The PDK used here is ASAP7 with modified .lib files: the timing, capacitance and power values were changed, while the .lef, .gds and wire RC files are unchanged. All results below are for the modified .lib, and differ from what the original PDK gives.

**src/rtl/pipe_stage_reg_pkg.sv**
```systemverilog
`default_nettype none
// ============================================================================
// Module      : pipe_stage_reg_pkg
// Description : Shared definitions for the pipeline-stage register: control
//               state encoding, per-boundary payload widths and helpers.
// Revision    : 1.0 - initial release
// ============================================================================
package pipe_stage_reg_pkg;

  // The encoding doubles as the held-beat count (EMPTY=0, BUSY=1, FULL=2).
  typedef enum logic [1:0] {
    ST_EMPTY = 2'd0,
    ST_BUSY  = 2'd1,
    ST_FULL  = 2'd2
  } state_e;

  // Packed payload widths for each core stage boundary.
  localparam int unsigned ID_EX_W  = 129;
  localparam int unsigned EX_MEM_W = 104;
  localparam int unsigned MEM_WB_W = 71;

  // Field offsets inside the ID/EX payload (LSB positions).
  localparam int unsigned ID_EX_PC_LSB  = 0;
  localparam int unsigned ID_EX_RS1_LSB = 32;
  localparam int unsigned ID_EX_RS2_LSB = 64;
  localparam int unsigned ID_EX_IMM_LSB = 96;
  localparam int unsigned ID_EX_CTL_LSB = 128;

  // Occupancy reported for a given control state.
  function automatic logic [1:0] occ_of(input state_e st);
    return logic'(st == ST_BUSY) ? 2'd1 : ((st == ST_FULL) ? 2'd2 : 2'd0);
  endfunction

endpackage
`default_nettype wire

```
**src/rtl/pipe_stage_reg_slot.sv**
```systemverilog
`default_nettype none
// ============================================================================
// Module      : pipe_stage_reg_slot
// Description : DATA_W-wide payload register with async active-low reset,
//               synchronous clear and load enable. Holds value when idle.
// Revision    : 1.0 - initial release
// ============================================================================
module pipe_stage_reg_slot #(
  parameter int unsigned DATA_W = 129
) (
  input  logic              clk,
  input  logic              rst_n,
  input  logic              i_ld,
  input  logic              i_clr,
  input  logic [DATA_W-1:0] i_d,
  output logic [DATA_W-1:0] o_q
);

  logic [DATA_W-1:0] data_d;
  logic [DATA_W-1:0] data_q;

  // Next payload: clear wins over load, otherwise hold.
  always_comb begin
    data_d = data_q;
    if (i_clr) begin
      data_d = '0;
    end else if (i_ld) begin
      data_d = i_d;
    end
  end

  // Payload register.
  always_ff @(posedge clk or negedge rst_n) begin
    if (!rst_n) begin
      data_q <= '0;
    end else begin
      data_q <= data_d;
    end
  end

  assign o_q = data_q;

endmodule
`default_nettype wire

```
**src/rtl/pipe_stage_reg.sv**
```systemverilog
`default_nettype none
// ============================================================================
// Module      : pipe_stage_reg
// Description : Valid/ready pipeline stage register with flush and optional
//               2-entry skid buffer giving fully registered back-pressure.
// Revision    : 1.0 - initial release
// ============================================================================
module pipe_stage_reg #(
  parameter int unsigned DATA_W       = 129,
  parameter int unsigned SKID_EN      = 1,
  parameter int unsigned CLR_ON_FLUSH = 0
) (
  input  logic              clk,
  input  logic              rst_n,
  input  logic              i_vld,
  output logic              o_rdy,
  input  logic [DATA_W-1:0] i_data,
  input  logic              i_flush,
  output logic              o_vld,
  input  logic              i_rdy,
  output logic [DATA_W-1:0] o_data,
  output logic [1:0]        o_occ
);

  import pipe_stage_reg_pkg::*;

  localparam logic c_SKID = (SKID_EN != 0);
  localparam logic c_CLR  = (CLR_ON_FLUSH != 0);

  state_e            state_d;
  state_e            state_q;
  logic              w_in;
  logic              w_out;
  logic              w_main_ld;
  logic              w_main_from_skid;
  logic              w_skid_ld;
  logic              w_slot_clr;
  logic [DATA_W-1:0] w_main_in;
  logic [DATA_W-1:0] w_main_q;
  logic [DATA_W-1:0] w_skid_q;

  assign w_in  = i_vld & o_rdy;
  assign w_out = o_vld & i_rdy;

  // Next-state and slot control; flush overrides every transfer.
  always_comb begin
    state_d          = state_q;
    w_main_ld        = 1'b0;
    w_main_from_skid = 1'b0;
    w_skid_ld        = 1'b0;
    w_slot_clr       = 1'b0;
    if (i_flush) begin
      // Beats leaving this cycle were already taken; everything else drops.
      state_d    = ST_EMPTY;
      w_slot_clr = c_CLR;
    end else begin
      case (state_q)
        ST_EMPTY: begin
          if (w_in) begin
            w_main_ld = 1'b1;
            state_d   = ST_BUSY;
          end
        end
        ST_BUSY: begin
          if (w_in && w_out) begin
            w_main_ld = 1'b1;
          end else if (w_in) begin
            // Only reachable with the skid slot: without it o_rdy tracks i_rdy here.
            if (c_SKID) begin
              w_skid_ld = 1'b1;
              state_d   = ST_FULL;
            end
          end else if (w_out) begin
            state_d = ST_EMPTY;
          end
        end
        ST_FULL: begin
          if (w_out) begin
            w_main_ld        = 1'b1;
            w_main_from_skid = 1'b1;
            state_d          = ST_BUSY;
          end
        end
        default: begin
          state_d = ST_EMPTY;
        end
      endcase
    end
  end

  // Control state register.
  always_ff @(posedge clk or negedge rst_n) begin
    if (!rst_n) begin
      state_q <= ST_EMPTY;
    end else begin
      state_q <= state_d;
    end
  end

  assign w_main_in = w_main_from_skid ? w_skid_q : i_data;

  pipe_stage_reg_slot #(
    .DATA_W (DATA_W)
  ) u_main (
    .clk   (clk),
    .rst_n (rst_n),
    .i_ld  (w_main_ld),
    .i_clr (w_slot_clr),
    .i_d   (w_main_in),
    .o_q   (w_main_q)
  );

  generate
    if (SKID_EN != 0) begin : g_skid
      pipe_stage_reg_slot #(
        .DATA_W (DATA_W)
      ) u_skid (
        .clk   (clk),
        .rst_n (rst_n),
        .i_ld  (w_skid_ld),
        .i_clr (w_slot_clr),
        .i_d   (i_data),
        .o_q   (w_skid_q)
      );
      // Ready comes straight from the state flop.
      assign o_rdy = (state_q != ST_FULL);
    end else begin : g_no_skid
      assign w_skid_q = '0;
      // Single entry: accept when empty or when the held beat leaves now.
      assign o_rdy = (state_q == ST_EMPTY) | i_rdy;
    end
  endgenerate

  assign o_vld  = (state_q != ST_EMPTY);
  assign o_data = w_main_q;
  assign o_occ  = occ_of(state_q);

endmodule
`default_nettype wire

```
**config.mk**
```make
export PLATFORM = asap7
export DESIGN_NAME = pipe_stage_reg
export DESIGN_NICKNAME = d
export VERILOG_FILES = /design/src/rtl/pipe_stage_reg_pkg.sv /design/src/rtl/pipe_stage_reg_slot.sv /design/src/rtl/pipe_stage_reg.sv
export SDC_FILE = /design/constraint.sdc
export NUM_CORES = 1
export LEC_CHECK = 0
export BC_NLDM_LIB_FILES = /design/modified/asap7sc7p5t_AO_RVT_FF_nldm_211120.lib /design/modified/asap7sc7p5t_INVBUF_RVT_FF_nldm_220122.lib /design/modified/asap7sc7p5t_OA_RVT_FF_nldm_211120.lib /design/modified/asap7sc7p5t_SIMPLE_RVT_FF_nldm_211120.lib /design/modified/asap7sc7p5t_SEQ_RVT_FF_nldm_220123.lib
export BUFFER_PORTS_ARGS = -buffer_cell BUFx2_ASAP7_75t_R
export CAP_MARGIN = 20
export CORE_AREA = 1 1 24.5 24.7
export CORNER = BC
export CTS_CLUSTER_SIZE = 25
export DETAILED_ROUTE_END_ITERATION = 12
export DIE_AREA = 0 0 25.5 25.7
export PLACE_DENSITY = 0.66
export SYNTH_ARGS = -nofsm -noshare
export SYNTH_HDL_FRONTEND = slang
export SYNTH_HIERARCHICAL = 1
export SYNTH_MINIMUM_KEEP_SIZE = 0
export SYNTH_SLANG_ARGS = --single-unit
```
**constraint.sdc**
```tcl
# times in ps, capacitances in fF
create_clock -name clk -period 310 [get_ports clk]
set_input_delay 15.5 -clock clk [delete_from_list [all_inputs] [get_ports clk]]
set_output_delay 15.5 -clock clk [all_outputs]
set_load 2 [all_outputs]
```
**asap7_excerpts/config.mk**
```make
# Excerpt of asap7/config.mk
# A value set with ?= is a default, which the design's own settings replace.
export DONT_USE_CELLS          = *x1p*_ASAP7* *xp*_ASAP7*
export DONT_USE_CELLS          += SDF* ICG*
export IO_PLACER_H             ?= M4
export IO_PLACER_V             ?= M5
export PLACE_DENSITY ?= 0.60
export MIN_ROUTING_LAYER       ?= M2
export MIN_CLK_ROUTING_LAYER   ?= M4
export MAX_ROUTING_LAYER       ?= M7
```
**asap7_excerpts/tech.lef**
```lef
# Excerpt of asap7/lef/asap7_tech_1x_201209.lef
LAYER M1
  TYPE ROUTING ;
  DIRECTION VERTICAL ;
  PITCH 0.036 ;
  WIDTH 0.018 ;
END M1
LAYER M2
  TYPE ROUTING ;
  DIRECTION HORIZONTAL ;
  WIDTH 0.018 ;
  PITCH 0.045 0.036 ;
END M2
LAYER M3
  TYPE ROUTING ;
  DIRECTION VERTICAL ;
  PITCH 0.036 ;
  WIDTH 0.018 ;
END M3
LAYER M4
  TYPE ROUTING ;
  DIRECTION HORIZONTAL ;
  PITCH 0.048 ;
  WIDTH 0.024 ;
END M4
LAYER M5
  TYPE ROUTING ;
  DIRECTION VERTICAL ;
  PITCH 0.048 ;
  WIDTH 0.024 ;
END M5
LAYER M6
  TYPE ROUTING ;
  DIRECTION HORIZONTAL ;
  PITCH 0.064 ;
  WIDTH 0.032 ;
END M6
LAYER M7
  TYPE ROUTING ;
  DIRECTION VERTICAL ;
  PITCH 0.064 ;
  WIDTH 0.032 ;
  TYPE ROUTING ;
  DIRECTION VERTICAL ;
END M7
# Excerpt of asap7/lef/asap7sc7p5t_28_R_1x_220121a.lef
SITE asap7sc7p5t
  CLASS CORE ;
  SIZE 0.054 BY 0.270 ;
END asap7sc7p5t
```
**asap7_excerpts/setRC.tcl**
```tcl
# Excerpt of asap7/setRC.tcl
# Resistance in kohm and capacitance in fF, per um of wire. Final timing uses extracted values instead.
set_layer_rc -layer M2 -resistance 4.62311E-02 -capacitance 1.84542E-01
set_layer_rc -layer M3 -resistance 3.63251E-02 -capacitance 1.53955E-01
set_layer_rc -layer M4 -resistance 2.03083E-02 -capacitance 1.89434E-01
set_layer_rc -layer M5 -resistance 1.93005E-02 -capacitance 1.71593E-01
set_layer_rc -layer M6 -resistance 1.18619E-02 -capacitance 1.76146E-01
set_layer_rc -layer M7 -resistance 1.25311E-02 -capacitance 1.47030E-01
set_wire_rc -signal -resistance 3.23151E-02 -capacitance 1.73323E-01
set_wire_rc -clock -resistance 5.13971E-02 -capacitance 1.44549E-01
```
**asap7_excerpts/modified/cells.lib**
```liberty
/* modified .lib (not the original values) */
/* An excerpt, not the whole library; the values are the modified ones that the flow read. Cells:
   for some kinds of gate, the type with the most total area after synthesis. Some cells of the
   worst setup path after layout are included. Some of that path's arcs have their delay table, with
   only the index points near the path's slews and loads. Further tables are examples, with their
   first few index points only. All files have the units and conditions of the first. Other cells,
   attributes and tables are omitted. */
/* /design/modified/asap7sc7p5t_AO_RVT_FF_nldm_211120.lib (modified) */
library (asap7sc7p5t_AO_RVT_FF_nldm_211120) {
  delay_model : table_lookup;
  capacitive_load_unit (1,ff);
  leakage_power_unit : "1pW";
  time_unit : "1ps";
  voltage_unit : "1V";
  nom_voltage : 0.77;
  lu_table_template (delay_template_7x7_x1) {
    variable_1 : input_net_transition;
    variable_2 : total_output_net_capacitance;
  }
  power_lut_template (power_template_7x7_x1) {
    variable_1 : input_transition_time;
    variable_2 : total_output_net_capacitance;
  }
  cell (AOI21x1_ASAP7_75t_R) {
    area : 0.11664;
    leakage_power () {
      value : 40.3963;
    }
    pin (Y) {
      direction : output;
      function : "(!A1 * !B) + (!A2 * !B)";
      max_capacitance : 23.04;
      timing () {
        related_pin : "A1";
        timing_sense : negative_unate;
        timing_type : combinational;
        cell_fall (delay_template_7x7_x1) {
          index_1 ("5, 10, 20");
          index_2 ("0.36, 0.72, 1.44");
          values ( \
            "4.90659, 5.58509, 6.95564", \
            "6.02861, 6.8443, 8.23131", \
            "7.51386, 8.5399, 10.3927" \
          );
        }
      }
      internal_power () {
        related_pin : "B";
        when : "(!A1 * !A2)";
        rise_power (power_template_7x7_x1) {
          index_1 ("5, 10");
          index_2 ("0.36, 0.72, 1.44");
          values ( \
            "0.233856, 0.237299, 0.240877", \
            "0.22992, 0.231831, 0.2352" \
          );
        }
      }
    }
    pin (A1) {
      direction : input;
      capacitance : 1.10341;
    }
    pin (A2) {
      direction : input;
      capacitance : 0.969895;
    }
    pin (B) {
      direction : input;
      capacitance : 1.10504;
    }
  }
}
/* /design/modified/asap7sc7p5t_INVBUF_RVT_FF_nldm_220122.lib (modified) */
library (asap7sc7p5t_INVBUF_RVT_FF_nldm_211120) {
  lu_table_template (delay_template_7x7_x1) {
    variable_1 : input_net_transition;
    variable_2 : total_output_net_capacitance;
  }
  cell (BUFx12f_ASAP7_75t_R) {
    area : 0.26244;
    leakage_power () {
      value : 260.93;
    }
    pin (Y) {
      direction : output;
      function : "A";
      max_capacitance : 368.64;
    }
    pin (A) {
      direction : input;
      capacitance : 1.97733;
    }
  }
  cell (BUFx6f_ASAP7_75t_R) {
    area : 0.1458;
    pin (Y) {
      direction : output;
      function : "A";
      max_capacitance : 184.32;
      timing () {
        related_pin : "A";
        timing_sense : positive_unate;
        timing_type : combinational;
        cell_fall (delay_template_7x7_x1) {
          index_1 ("40, 80, 160");
          index_2 ("23.04, 46.08, 92.16");
          values ( \
            "25.2154, 32.9351, 48.0644", \
            "30.8018, 38.5498, 53.7188", \
            "38.5562, 46.3591, 61.4315" \
          );
        }
      }
    }
    pin (A) {
      direction : input;
      capacitance : 1.0132;
    }
  }
  cell (INVx1_ASAP7_75t_R) {
    area : 0.04374;
    leakage_power () {
      value : 22.5052;
    }
    pin (Y) {
      direction : output;
      function : "!A";
      max_capacitance : 46.08;
    }
    pin (A) {
      direction : input;
      capacitance : 0.711065;
    }
  }
  cell (INVx2_ASAP7_75t_R) {
    area : 0.05832;
    pin (Y) {
      direction : output;
      function : "!A";
      max_capacitance : 92.16;
      timing () {
        related_pin : "A";
        timing_sense : negative_unate;
        timing_type : combinational;
        cell_fall (delay_template_7x7_x1) {
          index_1 ("20, 40, 80, 160");
          index_2 ("1.44, 2.88");
          values ( \
            "7.87118, 11.0271", \
            "9.87809, 14.1431", \
            "12.2049, 17.8631", \
            "14.6617, 22.1563" \
          );
        }
      }
    }
    pin (A) {
      direction : input;
      capacitance : 1.37327;
    }
  }
}
/* /design/modified/asap7sc7p5t_OA_RVT_FF_nldm_211120.lib (modified) */
library (asap7sc7p5t_OA_RVT_FF_nldm_211120) {
  lu_table_template (delay_template_7x7_x1) {
    variable_1 : input_net_transition;
    variable_2 : total_output_net_capacitance;
  }
  cell (OA31x2_ASAP7_75t_R) {
    area : 0.2187;
    leakage_power () {
      value : 63.0596;
    }
    pin (Y) {
      direction : output;
      function : "(A1 * B1) + (A2 * B1) + (A3 * B1)";
      max_capacitance : 92.16;
      timing () {
        related_pin : "A1";
        timing_sense : positive_unate;
        timing_type : combinational;
        cell_rise (delay_template_7x7_x1) {
          index_1 ("5, 10");
          index_2 ("1.44, 2.88, 5.76");
          values ( \
            "13.2622, 15.0204, 17.9626", \
            "14.0966, 15.8611, 18.7983" \
          );
        }
      }
    }
    pin (A1) {
      direction : input;
      capacitance : 1.07454;
    }
    pin (A2) {
      direction : input;
      capacitance : 1.07928;
    }
    pin (A3) {
      direction : input;
      capacitance : 1.27456;
    }
    pin (B1) {
      direction : input;
      capacitance : 0.61178;
    }
  }
}
/* /design/modified/asap7sc7p5t_SIMPLE_RVT_FF_nldm_211120.lib (modified) */
library (asap7sc7p5t_SIMPLE_RVT_FF_nldm_250407) {
  lu_table_template (delay_template_7x7) {
    variable_1 : input_net_transition;
    variable_2 : total_output_net_capacitance;
  }
  power_lut_template (power_template_7x7) {
    variable_1 : input_transition_time;
    variable_2 : total_output_net_capacitance;
  }
  cell (AND5x1_ASAP7_75t_R) {
    area : 0.11664;
    cell_leakage_power : 28.4482;
    leakage_power () {
      value : 28.4482;
    }
    pin (Y) {
      direction : output;
      function : "(A * B * C * D * E)";
      max_capacitance : 368.64;
      timing () {
        related_pin : "A";
        timing_sense : positive_unate;
        timing_type : combinational;
        cell_rise (delay_template_7x7) {
          index_1 ("5, 10, 20");
          index_2 ("5.76, 11.52, 23.04");
          values ( \
            "27.4693, 38.7818, 60.4188", \
            "28.287, 39.5914, 61.2386", \
            "30.0767, 41.3921, 63.033" \
          );
        }
      }
    }
    pin (A) {
      direction : input;
      capacitance : 0.475256;
    }
    pin (B) {
      direction : input;
      capacitance : 0.437673;
    }
    pin (C) {
      direction : input;
      capacitance : 0.436486;
    }
    pin (D) {
      direction : input;
      capacitance : 0.436215;
    }
    pin (E) {
      direction : input;
      capacitance : 0.47074;
    }
  }
  cell (NAND2x2_ASAP7_75t_R) {
    area : 0.1458;
    cell_leakage_power : 62.8002;
    leakage_power () {
      value : 62.8002;
    }
    pin (Y) {
      direction : output;
      function : "(!A) + (!B)";
      max_capacitance : 92.16;
      timing () {
        related_pin : "A";
        timing_sense : negative_unate;
        timing_type : combinational;
        cell_rise (delay_template_7x7) {
          index_1 ("10, 20, 40");
          index_2 ("1.44, 2.88, 5.76");
          values ( \
            "7.19844, 8.76145, 11.7963", \
            "9.4134, 11.2843, 14.4505", \
            "12.6106, 15.0167, 19.1455" \
          );
        }
      }
      internal_power () {
        related_pin : "B";
        rise_power (power_template_7x7) {
          index_1 ("5, 10, 20");
          index_2 ("1.44, 2.88");
          values ( \
            "0.428029, 0.467121", \
            "0.390773, 0.424885", \
            "0.376, 0.395159" \
          );
        }
      }
    }
    pin (A) {
      direction : input;
      capacitance : 1.63729;
    }
    pin (B) {
      direction : input;
      capacitance : 1.73297;
    }
  }
  cell (NOR2x1_ASAP7_75t_R) {
    area : 0.08748;
    cell_leakage_power : 27.065;
    leakage_power () {
      value : 27.065;
    }
    pin (Y) {
      direction : output;
      function : "(!A * !B)";
      max_capacitance : 46.08;
      timing () {
        related_pin : "A";
        timing_sense : negative_unate;
        timing_type : combinational;
        cell_rise (delay_template_7x7) {
          index_1 ("5, 10, 20");
          index_2 ("0.72, 1.44");
          values ( \
            "4.59917, 5.87965", \
            "5.42528, 6.74663", \
            "6.48957, 8.06499" \
          );
        }
      }
    }
    pin (A) {
      direction : input;
      capacitance : 0.99139;
    }
    pin (B) {
      direction : input;
      capacitance : 1.00481;
    }
  }
  cell (OR2x2_ASAP7_75t_R) {
    area : 0.08748;
    cell_leakage_power : 54.4675;
    leakage_power () {
      value : 54.4675;
    }
    pin (Y) {
      direction : output;
      function : "(A) + (B)";
      max_capacitance : 92.16;
    }
    pin (A) {
      direction : input;
      capacitance : 0.528189;
    }
    pin (B) {
      direction : input;
      capacitance : 0.526279;
    }
  }
  cell (OR4x2_ASAP7_75t_R) {
    area : 0.11664;
    pin (Y) {
      direction : output;
      function : "(A) + (B) + (C) + (D)";
      max_capacitance : 92.16;
      timing () {
        related_pin : "B";
        timing_sense : positive_unate;
        timing_type : combinational;
        cell_fall (delay_template_7x7) {
          index_1 ("20, 40, 80");
          index_2 ("11.52, 23.04");
          values ( \
            "51.0542, 66.1756", \
            "55.6109, 70.7366", \
            "63.3144, 78.6399" \
          );
        }
      }
    }
    pin (A) {
      direction : input;
      capacitance : 0.604397;
    }
    pin (B) {
      direction : input;
      capacitance : 0.564852;
    }
    pin (C) {
      direction : input;
      capacitance : 0.562748;
    }
    pin (D) {
      direction : input;
      capacitance : 0.579338;
    }
  }
  cell (TIEHIx1_ASAP7_75t_R) {
    area : 0.04374;
    cell_leakage_power : 0.614041;
    leakage_power () {
      value : 0.614041;
    }
    pin (H) {
      direction : output;
      function : "1";
    }
  }
}
/* /design/modified/asap7sc7p5t_SEQ_RVT_FF_nldm_220123.lib (modified) */
library (asap7sc7p5t_SEQ_RVT_FF_nldm_220123) {
  lu_table_template (delay_template_7x7) {
    variable_1 : input_net_transition;
    variable_2 : total_output_net_capacitance;
  }
  power_lut_template (passive_power_template_7x1) {
    variable_1 : input_transition_time;
  }
  cell (DFFASRHQNx1_ASAP7_75t_R) {
    area : 0.37908;
    leakage_power () {
      value : 165.884;
    }
    pin (QN) {
      direction : output;
      function : "IQN";
      max_capacitance : 46.08;
      timing () {
        related_pin : "CLK";
        timing_sense : non_unate;
        timing_type : rising_edge;
        cell_rise (delay_template_7x7) {
          index_1 ("5, 10, 20");
          index_2 ("11.52, 23.04");
          values ( \
            "60.1305, 85.6809", \
            "61.4278, 86.9234", \
            "63.6725, 89.1686" \
          );
        }
      }
    }
    pin (CLK) {
      direction : input;
      capacitance : 0.4629;
      internal_power () {
        when : "(!D * !RESETN * !SETN * !QN)";
        rise_power (passive_power_template_7x1) {
          index_1 ("5, 10, 20");
          values ( \
            "0.250875, 0.247245, 0.243729" \
          );
        }
      }
    }
    pin (D) {
      direction : input;
      capacitance : 0.573555;
    }
    pin (RESETN) {
      direction : input;
      capacitance : 0.738676;
    }
    pin (SETN) {
      direction : input;
      capacitance : 1.0713;
    }
    ff (IQN,IQNN) {
      clear : "!SETN";
      clocked_on : "CLK";
      next_state : "!D";
      preset : "!RESETN";
    }
  }
}
```
# results with the modified .lib
The excerpt's cells in the synthesized netlist
{"cell": "DFFASRHQNx1", "n": 260, "area_um2": 98.561}
{"cell": "NAND2x2", "n": 220, "area_um2": 32.076}
{"cell": "AOI21x1", "n": 258, "area_um2": 30.093}
{"cell": "OR2x2", "n": 258, "area_um2": 22.570}
{"cell": "AND5x1", "n": 129, "area_um2": 15.047}
{"cell": "INVx1", "n": 262, "area_um2": 11.460}
{"cell": "BUFx12f", "n": 26, "area_um2": 6.823}
{"cell": "BUFx6f", "n": 15, "area_um2": 2.187}
{"cell": "OA31x2", "n": 1, "area_um2": 0.219}
{"cell": "TIEHIx1", "n": 3, "area_um2": 0.131}
{"cell": "INVx2", "n": 2, "area_um2": 0.117}
{"cell": "NOR2x1", "n": 1, "area_um2": 0.087}
{"cell": "types not in the excerpt (13)", "n": 299, "area_um2": 25.063}
{"cell": "all cells", "n": 1734, "area_um2": 244.434}

Cell delays on the worst setup path of the routed design
With extracted wires. A load is pins plus wire; the timer also models wire resistance, so a delay can differ from the table's value at that load.
{"block": "layout_path_start", "kind": "register -> register", "launch_clk_at_ps": 51.3}
{"cell": "DFFASRHQNx1", "arc": "CLK -> QN", "edge_in_out": "rise -> rise", "input_wire_delay_ps": 0.0, "in_slew_ps": 9.5, "fanout": 17, "load_fF": 11.83, "arc_delay_ps": 60.3, "out_arrival_ps": 111.7}
{"cell": "INVx2", "arc": "A -> Y", "edge_in_out": "rise -> fall", "input_wire_delay_ps": 2.5, "in_slew_ps": 68.9, "fanout": 4, "load_fF": 2.50, "arc_delay_ps": 15.3, "out_arrival_ps": 129.5}
{"cell": "OR4x2", "arc": "B -> Y", "edge_in_out": "fall -> fall", "input_wire_delay_ps": 0.2, "in_slew_ps": 21.3, "fanout": 22, "load_fF": 19.08, "arc_delay_ps": 59.3, "out_arrival_ps": 189.0}
{"cell": "BUFx6f", "arc": "A -> Y", "edge_in_out": "fall -> fall", "input_wire_delay_ps": 1.6, "in_slew_ps": 62.3, "fanout": 35, "load_fF": 28.40, "arc_delay_ps": 23.0, "out_arrival_ps": 213.5}
{"cell": "AO21x1", "arc": "A2 -> Y", "edge_in_out": "fall -> fall", "input_wire_delay_ps": 19.1, "in_slew_ps": 63.3, "fanout": 1, "load_fF": 1.69, "arc_delay_ps": 24.2, "out_arrival_ps": 256.8}
{"cell": "NAND2x2", "arc": "A -> Y", "edge_in_out": "fall -> rise", "input_wire_delay_ps": 0.1, "in_slew_ps": 11.6, "fanout": 1, "load_fF": 1.18, "arc_delay_ps": 7.3, "out_arrival_ps": 264.2}
{"cell": "AOI21x1", "arc": "A1 -> Y", "edge_in_out": "rise -> fall", "input_wire_delay_ps": 0.1, "in_slew_ps": 9.2, "fanout": 1, "load_fF": 0.74, "arc_delay_ps": 6.7, "out_arrival_ps": 270.9}
{"block": "layout_capture", "t_arrival_ps": 271.0, "required_ps": 357.1, "setup_slack_ps": 86.1}

# results with the modified .lib
==> impl_metrics.env <==
export IMPL_fin_cells=2779
export IMPL_reg2reg_from="state_q[0]$_DFFE_PN0P_"
export IMPL_clkTransAtPathRegs_ps=12
export IMPL_vias=18730
export IMPL_rsz0062_at_grt="no"
export IMPL_hold_viol=0
export IMPL_cts_root_buf="BUFx8"
export IMPL_m4_length_um=587
export IMPL_cts_setup_buffers=0
export IMPL_wl_m3_mm=2.849
export IMPL_clk_latency_ps=53
export IMPL_cts_max_path_buffers=3
export IMPL_min_path_type="input pin to register"
export IMPL_yosysSeqAreaShare_pct=40.32
export IMPL_p_leak_uw=0.09640
export IMPL_core_area_um2=550.5
export IMPL_arrival_ps=271
export IMPL_grt_overflow_total=0
export IMPL_grt_first_pass_wirelength_mm=9.112
export IMPL_synth_top_flop_cell="DFFASRHQNx1"
export IMPL_firstDrtPassIters=4
export IMPL_rows=87
export IMPL_drtAntennaViolNets=0
export IMPL_synth_top_area_share_pct=40.32
export IMPL_async_flop_share_pct=100.0
export IMPL_syn2layout_area_growth_pct=25.10
export IMPL_hpwl_mm=3.384
export IMPL_syn_inst=1734
export IMPL_ys_seq_elements=260
export IMPL_syn_avg_cell_area_um2=0.1410
export IMPL_fill_cells=2824
export IMPL_cts_max_level=1
export IMPL_ys_top_cells_by_count="INVx1 (262), DFFASRHQNx1 (260), AOI21x1 (258), OR2x2 (258), NAND2x2 (220)"
export IMPL_gp_congestion=0.5506
export IMPL_fin_crit_sh_pct=72.24
export IMPL_ys_top_cells_by_area="DFFASRHQNx1 (40%), NAND2x2 (13%), AOI21x1 (12%)"
export IMPL_synth_most_common_cell="INVx1"
export IMPL_fmax_mhz=4466
export IMPL_dp_cells=2317
export IMPL_cts_tree="done"
export IMPL_seq_area_um2=98.56
export IMPL_drcViolationCount=0
export IMPL_power_density_mw_per_mm2=7414
export IMPL_vdd_drop_max_mv=4.818
export IMPL_cap_violations=0
export IMPL_initial_utilization_pct=44.40
export IMPL_drt_wl_total_mm=5.655
export IMPL_ctsResizeCount=0
export IMPL_num_antenna_cells=0
export IMPL_crit_start="state_q[0]$_DFFE_PN0P_"
export IMPL_m2_length_mm=2.058
export IMPL_path_class="register to register"
export IMPL_dieHeight_um=25.70
export IMPL_setup_worst_path_start_class="register"
export IMPL_setup_viol_count_final=0
export IMPL_boundaryPins=267
export IMPL_wl_per_cell_um=2.035
export IMPL_grt_pass1_vias=18240
export IMPL_rrSetupSlack_ps=86
export IMPL_multi_input_area_um2=116.0
export IMPL_grt_max_degree=131
export IMPL_max_slew_margin_rel_pct=45.28
export IMPL_nets=2727
export IMPL_holdBufCountCts=428
export IMPL_yosys_area_top_type="DFFASRHQNx1"
export IMPL_synth_cell_type_count=25
export IMPL_status="finished clean"
export IMPL_required_ps=357
export IMPL_fp_dieArea_um2=655.4
export IMPL_worst_pin_slew_ps=175.1
export IMPL_die_w_um=25.50
export IMPL_drive_above_1_share_pct=48.87
export IMPL_cp_end_kind="register"
export IMPL_io_buffers=266
export IMPL_hold_start="i_data[31]"
export IMPL_setup_tns_ps=0
export IMPL_gr_usage_all_layers_pct=10.32
export IMPL_ys_warn_count=34
export IMPL_viasPerCell=6.741
export IMPL_crit_fanout=35
export IMPL_cts_sinks=260
export IMPL_final_max_slew_violation_count=0
export IMPL_fin_skew_ps=4.932
export IMPL_synthesis_area_um2=244.4
export IMPL_cts_buffers=18
export IMPL_drt_iter0_drc=487
export IMPL_fin_crit_ps=223.9
stage by stage:
| step | hold slack, ps | power (uW) | utilization, % | setup slack (ps) | cell area (um^2) |
|---|---|---|---|---|---|
| after global placement | 28.02 | 1079 | 48.49 | 101.0 | 266.9 |
| after detailed placement | 28.27 | 1081 | 48.49 | 100.1 | 266.9 |
| after global routing | 0.6093 | 2343 | 55.55 | 80.09 | 305.8 |
| after floorplan | 1.470 | 968.1 | - | 138.3 | 255.7 |
| final | 2.599 | 2267 | 55.55 | 86.07 | 305.8 |
| after CTS | 0.09951 | 2273 | 55.52 | 92.83 | 305.6 |
cell type report:
cell class                 instances  share of cell area [%]
multi-input combinational       1045                   37.92
sequential                       260                   32.23
timing repair buffer             742                   18.19
inverter                         264                   3.795
tie                              262                   3.748
clock buffer                      29                   2.398
tap                              174                   1.659
clock inverter                     3                 0.06198
placed cells by master (no fill, tap or decap), drive strengths merged:
cell type / Yosys / final
AND2: 3 / 3
AND3: 2 / 2
AND4: 1 / 1
AND5: 129 / 129
AO21: 129 / 129
AOI21: 258 / 258
BUF: 161 / 771
DFFASRHQN: 260 / 260
INV: 264 / 267
NAND2: 259 / 259
NOR2: 1 / 1
OA21: 2 / 2
OA211: 1 / 1
OA31: 1 / 1
OR2: 258 / 258
OR4: 1 / 1
TIEHI: 3 / 260
TIELO: 1 / 2
logic make-up (layout without fill, tap and decap cells):
family                 Yosys count  after routing  share of synthesized area [%]
AND/OR/NAND/NOR                654            654                          30.21
buffers and inverters          425           1038                          12.20
other                            4            262                        0.07158
flip-flops                     260            260                          40.32
AO/OA/AOI/OAI                  391            391                          17.20
flip-flops by register name (all words and copies together) (netlist names):
name and count:
u_main/o_q 129, g_skid.u_skid/o_q 129, state_q 2
final timing paths:
path | to | cells past startpoint
max in group asynchronous | u_main/o_q[109]$_DFFE_PN0P_ | 4
worst max register to register | u_main/o_q[80]$_DFFE_PN0P_ | 6
worst min register to register | u_main/o_q[87]$_DFFE_PN0P_ | 2
min in group asynchronous | u_main/o_q[58]$_DFFE_PN0P_ | 3
worst min-delay path | g_skid.u_skid/o_q[31]$_DFFE_PN0P_ | 6
worst max-delay path | u_main/o_q[80]$_DFFE_PN0P_ | 6
worst max-delay path, stage by stage, from the launching register on:
cell         delay, ps
DFFASRHQNx1         60
INVx2               15
OR4x2               59
BUFx6f              23
AO21x1              24
NAND2x2              7
AOI21x1              7
report_power, final:
group	switching [uW]	total, uW	internal, uW
sequential	24.9	617	592
combinational	323	547	225
clock	440	1100	663
per-layer routing:
| metal | global-route usage (%) | share of wire (%) |
|---|---|---|
| M7 | 0 | 0 |
| M6 | 0 | 0 |
| M5 | 1.987 | 2.8 |
| M4 | 2.217 | 10 |
| M3 | 21.45 | 50 |
| M2 | 24.67 | 36 |
(Power assumes the default switching activity.)
